## config.mk

```make
export PLATFORM = ihp-sg13g2
export DESIGN_NAME = byte_serial_add_seq
export DESIGN_NICKNAME = d
export VERILOG_FILES = /design/src/rtl/byte_serial_add_seq.sv
export SDC_FILE = /design/constraint.sdc
export NUM_CORES = 1
export LEC_CHECK = 0
export BUFFER_PORTS_ARGS = -buffer_cell sg13g2_buf_2
export CORE_AREA = 18 18 81 84
export CTS_BUF_LIST = sg13g2_buf_4
export CTS_CLUSTER_DIAMETER = 30
export DETAILED_ROUTE_END_ITERATION = 8
export DIE_AREA = 0 0 99 102
export PLACE_DENSITY_LB_ADDON = 0.05
export RECOVER_POWER = 50
export SYNTH_ARGS = -nofsm -noshare
export SYNTH_HDL_FRONTEND = slang
export SYNTH_SLANG_ARGS = --single-unit
```

## constraint.sdc

```tcl
create_clock -name clk -period 1.1 [get_ports clk]
set_input_delay 0.275 -clock clk [delete_from_list [all_inputs] [get_ports clk]]
set_output_delay 0.275 -clock clk [all_outputs]
set_load 0.005 [all_outputs]
```

## src/rtl/byte_serial_add_seq.sv

```systemverilog
// Byte-serial multi-precision add/subtract sequencer around an external 8-bit adder.
// Latency: one clk from operand accept to the result byte on out_sum.
// Backpressure: single output register with no skid; in_ready = !out_valid || out_ready.
//
// Ports:
//   clk, rst_n                       clock and asynchronous active-low reset
//   in_valid/in_ready                operand beat stream, LSB byte first
//   in_a, in_b, in_sub               operand bytes; in_sub is sampled on the first beat only
//   adder_a/adder_b/adder_cin        combinational drive to the external adder
//   adder_sum/adder_cout             external adder results, registered on accept
//   out_valid/out_ready              result byte stream
//   out_sum, out_last                result byte and final-byte marker
//   out_cout, out_ovf                final carry (1 = no borrow on subtract) and signed overflow,
//                                    both forced to 0 on non-last bytes
module byte_serial_add_seq #(
  parameter int unsigned NBYTES = 4
) (
  input  logic       clk,
  input  logic       rst_n,
  input  logic       in_valid,
  output logic       in_ready,
  input  logic [7:0] in_a,
  input  logic [7:0] in_b,
  input  logic       in_sub,
  output logic [7:0] adder_a,
  output logic [7:0] adder_b,
  output logic       adder_cin,
  input  logic [7:0] adder_sum,
  input  logic       adder_cout,
  output logic       out_valid,
  input  logic       out_ready,
  output logic [7:0] out_sum,
  output logic       out_last,
  output logic       out_cout,
  output logic       out_ovf
);

  // Counter is at least one bit wide so NBYTES==1 still elaborates cleanly.
  localparam int unsigned CW = (NBYTES > 1) ? $clog2(NBYTES) : 1;
  localparam logic [CW-1:0] LAST = CW'(NBYTES - 1);

  typedef enum logic {
    IDLE = 1'b0,  // next accepted beat starts a new operation
    BUSY = 1'b1   // mid-operation, carry chained from previous beat
  } state_t;

  state_t        state, state_d;
  logic [CW-1:0] cnt, cnt_d;
  logic          carry_q;
  logic          sub_q;

  logic          accept;
  logic          sub_eff;
  logic          is_last;
  logic          ovf_now;

  // ---------------------------------------------------------------------------
  // Adder drive. On the first beat the operation type comes straight from
  // in_sub (it is not registered yet); afterwards the latched sub_q is used so
  // in_sub toggling mid-operation has no effect.
  // ---------------------------------------------------------------------------
  assign sub_eff   = (state == IDLE) ? in_sub : sub_q;
  assign adder_a   = in_a;
  assign adder_b   = sub_eff ? ~in_b : in_b;
  // Subtract is A + ~B + 1, so the first beat injects in_sub as carry-in.
  assign adder_cin = (state == IDLE) ? in_sub : carry_q;

  assign in_ready  = !out_valid || out_ready;
  assign accept    = in_valid && in_ready;

  // cnt is 0 in IDLE, so this also covers NBYTES==1 where every beat is last.
  assign is_last   = (cnt == LAST);

  // Signed overflow: operands agree in sign (after B inversion) but the sum
  // does not.
  assign ovf_now   = (adder_a[7] == adder_b[7]) && (adder_sum[7] != adder_a[7]);

  // ---------------------------------------------------------------------------
  // FSM state register
  // ---------------------------------------------------------------------------
  always_ff @(posedge clk or negedge rst_n) begin
    if (!rst_n) begin
      state <= IDLE;
      cnt   <= '0;
    end else begin
      state <= state_d;
      cnt   <= cnt_d;
    end
  end

  // ---------------------------------------------------------------------------
  // FSM next state and byte counter
  // ---------------------------------------------------------------------------
  always_comb begin
    state_d = state;
    cnt_d   = cnt;
    if (accept) begin
      unique case (state)
        IDLE: begin
          if (NBYTES > 1) begin
            state_d = BUSY;
            cnt_d   = CW'(1);
          end
        end
        BUSY: begin
          if (is_last) begin
            state_d = IDLE;
            cnt_d   = '0;
          end else begin
            cnt_d   = cnt + CW'(1);
          end
        end
        default: begin
          state_d = IDLE;
          cnt_d   = '0;
        end
      endcase
    end
  end

  // ---------------------------------------------------------------------------
  // Carry chain and operation type. The carry is cleared on the last beat so
  // nothing can leak into the next operation.
  // ---------------------------------------------------------------------------
  always_ff @(posedge clk or negedge rst_n) begin
    if (!rst_n) begin
      carry_q <= 1'b0;
      sub_q   <= 1'b0;
    end else if (accept) begin
      carry_q <= is_last ? 1'b0 : adder_cout;
      if (state == IDLE) begin
        sub_q <= in_sub;
      end
    end
  end

  // ---------------------------------------------------------------------------
  // Output register. A consume without a new accept only drops out_valid; the
  // data and flags hold their last values.
  // ---------------------------------------------------------------------------
  always_ff @(posedge clk or negedge rst_n) begin
    if (!rst_n) begin
      out_valid <= 1'b0;
      out_sum   <= 8'h00;
      out_last  <= 1'b0;
      out_cout  <= 1'b0;
      out_ovf   <= 1'b0;
    end else if (accept) begin
      out_valid <= 1'b1;
      out_sum   <= adder_sum;
      out_last  <= is_last;
      out_cout  <= is_last ? adder_cout : 1'b0;
      out_ovf   <= is_last ? ovf_now : 1'b0;
    end else if (out_ready) begin
      out_valid <= 1'b0;
    end
  end

endmodule

```

==> results.py <==
metrics = {
    "outcome": {
        "outcome": "complete, but fails checks",
        "violations": "negative setup slack",
    },
    "timing": {
        "drv_fanout": 0,
        "fmaxAchievable_ghz": 0.899,
        "slew_headroom_pct": 91.0,
        "fin_crit_sh_pct": 101,
        "finalSetupViolCount": 4,
        "fin_worst_skew_ns": 0.00210,
        "layout_min_cycle_time_ns": 1.11,
        "setup_slack_ns": -0.0119,
        "holdWs_ns": 0.273,
        "slew_violations": 0,
        "rsz0062_at_grt": "true",
        "worst_pin_slew_ns": 0.225,
        "hold_viol_final": 0,
    },
    "layout": {
        "drive_gt1_share_pct": 43.2,
        "area_delta_synth_final_pct": 34.1,
        "antenna_cells": 0,
        "final_util_pct": 50.0,
        "nets": 154,
        "design_area_um2": 2000,
    },
    "setup_path": {
        "startpoint_type": "flop",
        "r2r_cells": 6,
        "worst-path-stages": 4,
        "crit_path_end_kind": "primary output",
        "crit_family": "flip-flops",
        "crit_start": "state$_DFFE_PN0P_",
        "cp_slowest_cell": "dfrbpq_2",
        "cp_cell_sequence": "mux2_1, buf_8, xor2_1, buf_2",
        "cp_max_fo": 8,
        "r2r-start": "state$_DFFE_PN0P_",
        "endpoint": "adder_b[7]",
        "critPathKind": "flop to primary output",
        "cp.arrival_ns": 0.84,
        "required_ns": 0.82,
        "slowest_delay_ns": 0.19,
        "reg2reg_slack_ns": 0.11,
        "timing.rr.end": "out_ovf$_DFFE_PN0P_",
        "cp_num_buf_inv": 2,
    },
    "synthesis": {
        "netlist_top_cells_count": "17 x dfrbpq_1, 12 x mux2_1, 8 x buf_1, 8 x xor2_1, 6 x nand2_1",
        "syn_inst": 72,
        "synthTopCellsByArea": "dfrbpq_1 56%, mux2_1 15%, xor2_1 7.8%, buf_1 3.9%, nand2b_1 3.0%",
        "synth_top_cell_by_area": "dfrbpq_1",
        "synth_top_area_share_pct": 55.8,
        "seq_area_frac_synth_pct": 55.8,
        "synth_cell_types": 16,
        "yosys_warnings": 1,
        "ys.flop_type": "dfrbpq_1",
        "synth_seq_cells": 17,
        "avgSynthCellArea_um2": 20.7,
        "syn_nets": 102,
        "synth.most_common_cell": "dfrbpq_1",
        "synth_area_um2": 1490,
    },
    "pwr": {
        "cellLeakagePower_nw": 136,
        "total_power_mw": 2.06,
        "ir_worst_vdd_v": 0.00618,
        "power_per_cell_area_nw_per_um2": 1030,
    },
    "placement": {
        "place_area_um2": 1890,
        "gp_congestion": 0.487,
        "portBuffers": 45,
        "dp_slack_ns": 0.00504,
        "hpwl_um": 2570,
    },
    "die": {
        "die_y_um": 102,
        "nWellTaps": 0,
        "io_pins": 60,
        "die_area_um2": 10100,
        "die_x_um": 99,
        "num_rows": 17,
        "start_util_pct": 37.2,
        "coreArea_um2": 4010,
    },
    "routing": {
        "vias": 595,
        "avgRoutedWirePerCell_um": 25.0,
        "drc_errors": 0,
        "routed_wl_um": 3130,
        "ant_nets": 0,
        "post_drt_via_cell_ratio": 4.76,
        "drtPass1Iterations": 3,
        "drtIter0Drc": 32,
    },
    "cts": {
        "clk_pin_slew_ns": 0.04,
        "cts-root-buf": "buf_4",
        "clock_latency_ns": 0.18,
        "clockBufferDepth": 2,
        "htreeDepth": 2,
        "cts_tree": "built",
        "cts_hold_buffers": 0,
        "cts_buffers": 5,
        "cts.sinks": 17,
    },
    "grt": {
        "grt_pass1_wl_um": 4760,
        "grt_pass1_vias": 721,
        "antenna_found_initial": 0,
        "grt_max_degree": 9,
        "gr-total-overflow": 0,
        "grt_usage_pct": 4.52,
    },
    "hold_path": {
        "min_from": "adder_cout",
        "hold_path_class": "input pin to flop",
    },
    "job": {
        "maxCapViolations": 0,
    },
}
## repair_timing
item                                    CTS  global route
gates cloned                              0             0
gates resized for setup                   1             1
endpoints found under the hold margin     0             0
pin swaps                                 1             1
setup buffers                             3             0
endpoints found under the setup margin    8            10
## report_power, final
part	switching, mW	total, mW	internal (mW)
clock	0.140	0.315	0.175
sequential	0.0587	1.09	1.04
combinational	0.249	0.653	0.404
## routing by layer
| metal | vias to the layer above | global-route usage [%] | wire (µm) | share of wire [%] |
|---|---|---|---|---|
| Metal1 | 349 | - | - | - |
| Metal2 | 246 | 10.8 | 1790 | 57 |
| Metal3 | 0 | 7.58 | 1330 | 43 |
| Metal4 | 0 | 0 | 0 | 0 |
| Metal5 | - | 0 | 0 | 0 |
## state kept, by name, indices dropped and copies added, names as in the netlist
register   flops
out_sum        8
cnt            2
carry_q        1
out_cout       1
out_last       1
out_ovf        1
out_valid      1
state          1
sub_q          1
## kinds of logic (layout without fill, tap and decap cells)
kind of cell | Yosys count | count (layout) | share of synthesized area [%]
AOI/OAI and AO/OA | 5 | 5 | 3.28
xor gates and xnor gates | 8 | 8 | 7.78
buffers and inverters | 13 | 66 | 7.17
DFF | 17 | 17 | 55.8
muxes | 14 | 14 | 17.3
and+or+nand+nor | 15 | 15 | 8.75
## cells in the final DEF (no fill, tap or decap), drive strengths merged
master / n
nand4: 2
a21oi: 1
nand2: 7
mux2: 14
buf: 60
o21ai: 3
nand2b: 5
xor2: 8
inv: 6
dfrbpq: 17
and2: 1
a21o: 1
## layout make-up
| type | instances | area, µm² |
|---|---|---|
| clock buffer | 5 | 72.6 |
| clock inverter | 3 | 16.3 |
| fill | 251 | 2010 |
| inverter | 3 | 16.3 |
| multi-input combinational | 42 | 553 |
| sequential | 17 | 835 |
| timing repair buffer | 55 | 510 |
## metrics by stage
step                      instances  setup TNS (ns)
after CTS                       126          -0.181
after floorplan                  72               0
after global routing            125          -0.536
final                           125         -0.0135
after global placement          115               0
after detailed placement        115               0
## worst min-delay path, cell delays in order
cell	delay [ns]
buf_2	0.06
inv_1	0.03
o21ai_1	0.05
## worst min path at each step
stage	to	slack, ns	cells past startpoint
after detailed placement	out_cout$_DFFE_PN0P_	0.28	2
final	out_cout$_DFFE_PN0P_	0.27	3
after CTS	out_cout$_DFFE_PN0P_	0.27	3
after floorplan	out_ovf$_DFFE_PN0P_	0.27	2
after global routing	out_cout$_DFFE_PN0P_	0.27	3
after global placement	out_cout$_DFFE_PN0P_	0.27	2
Note: power is estimated with default switching activity, not from simulation.
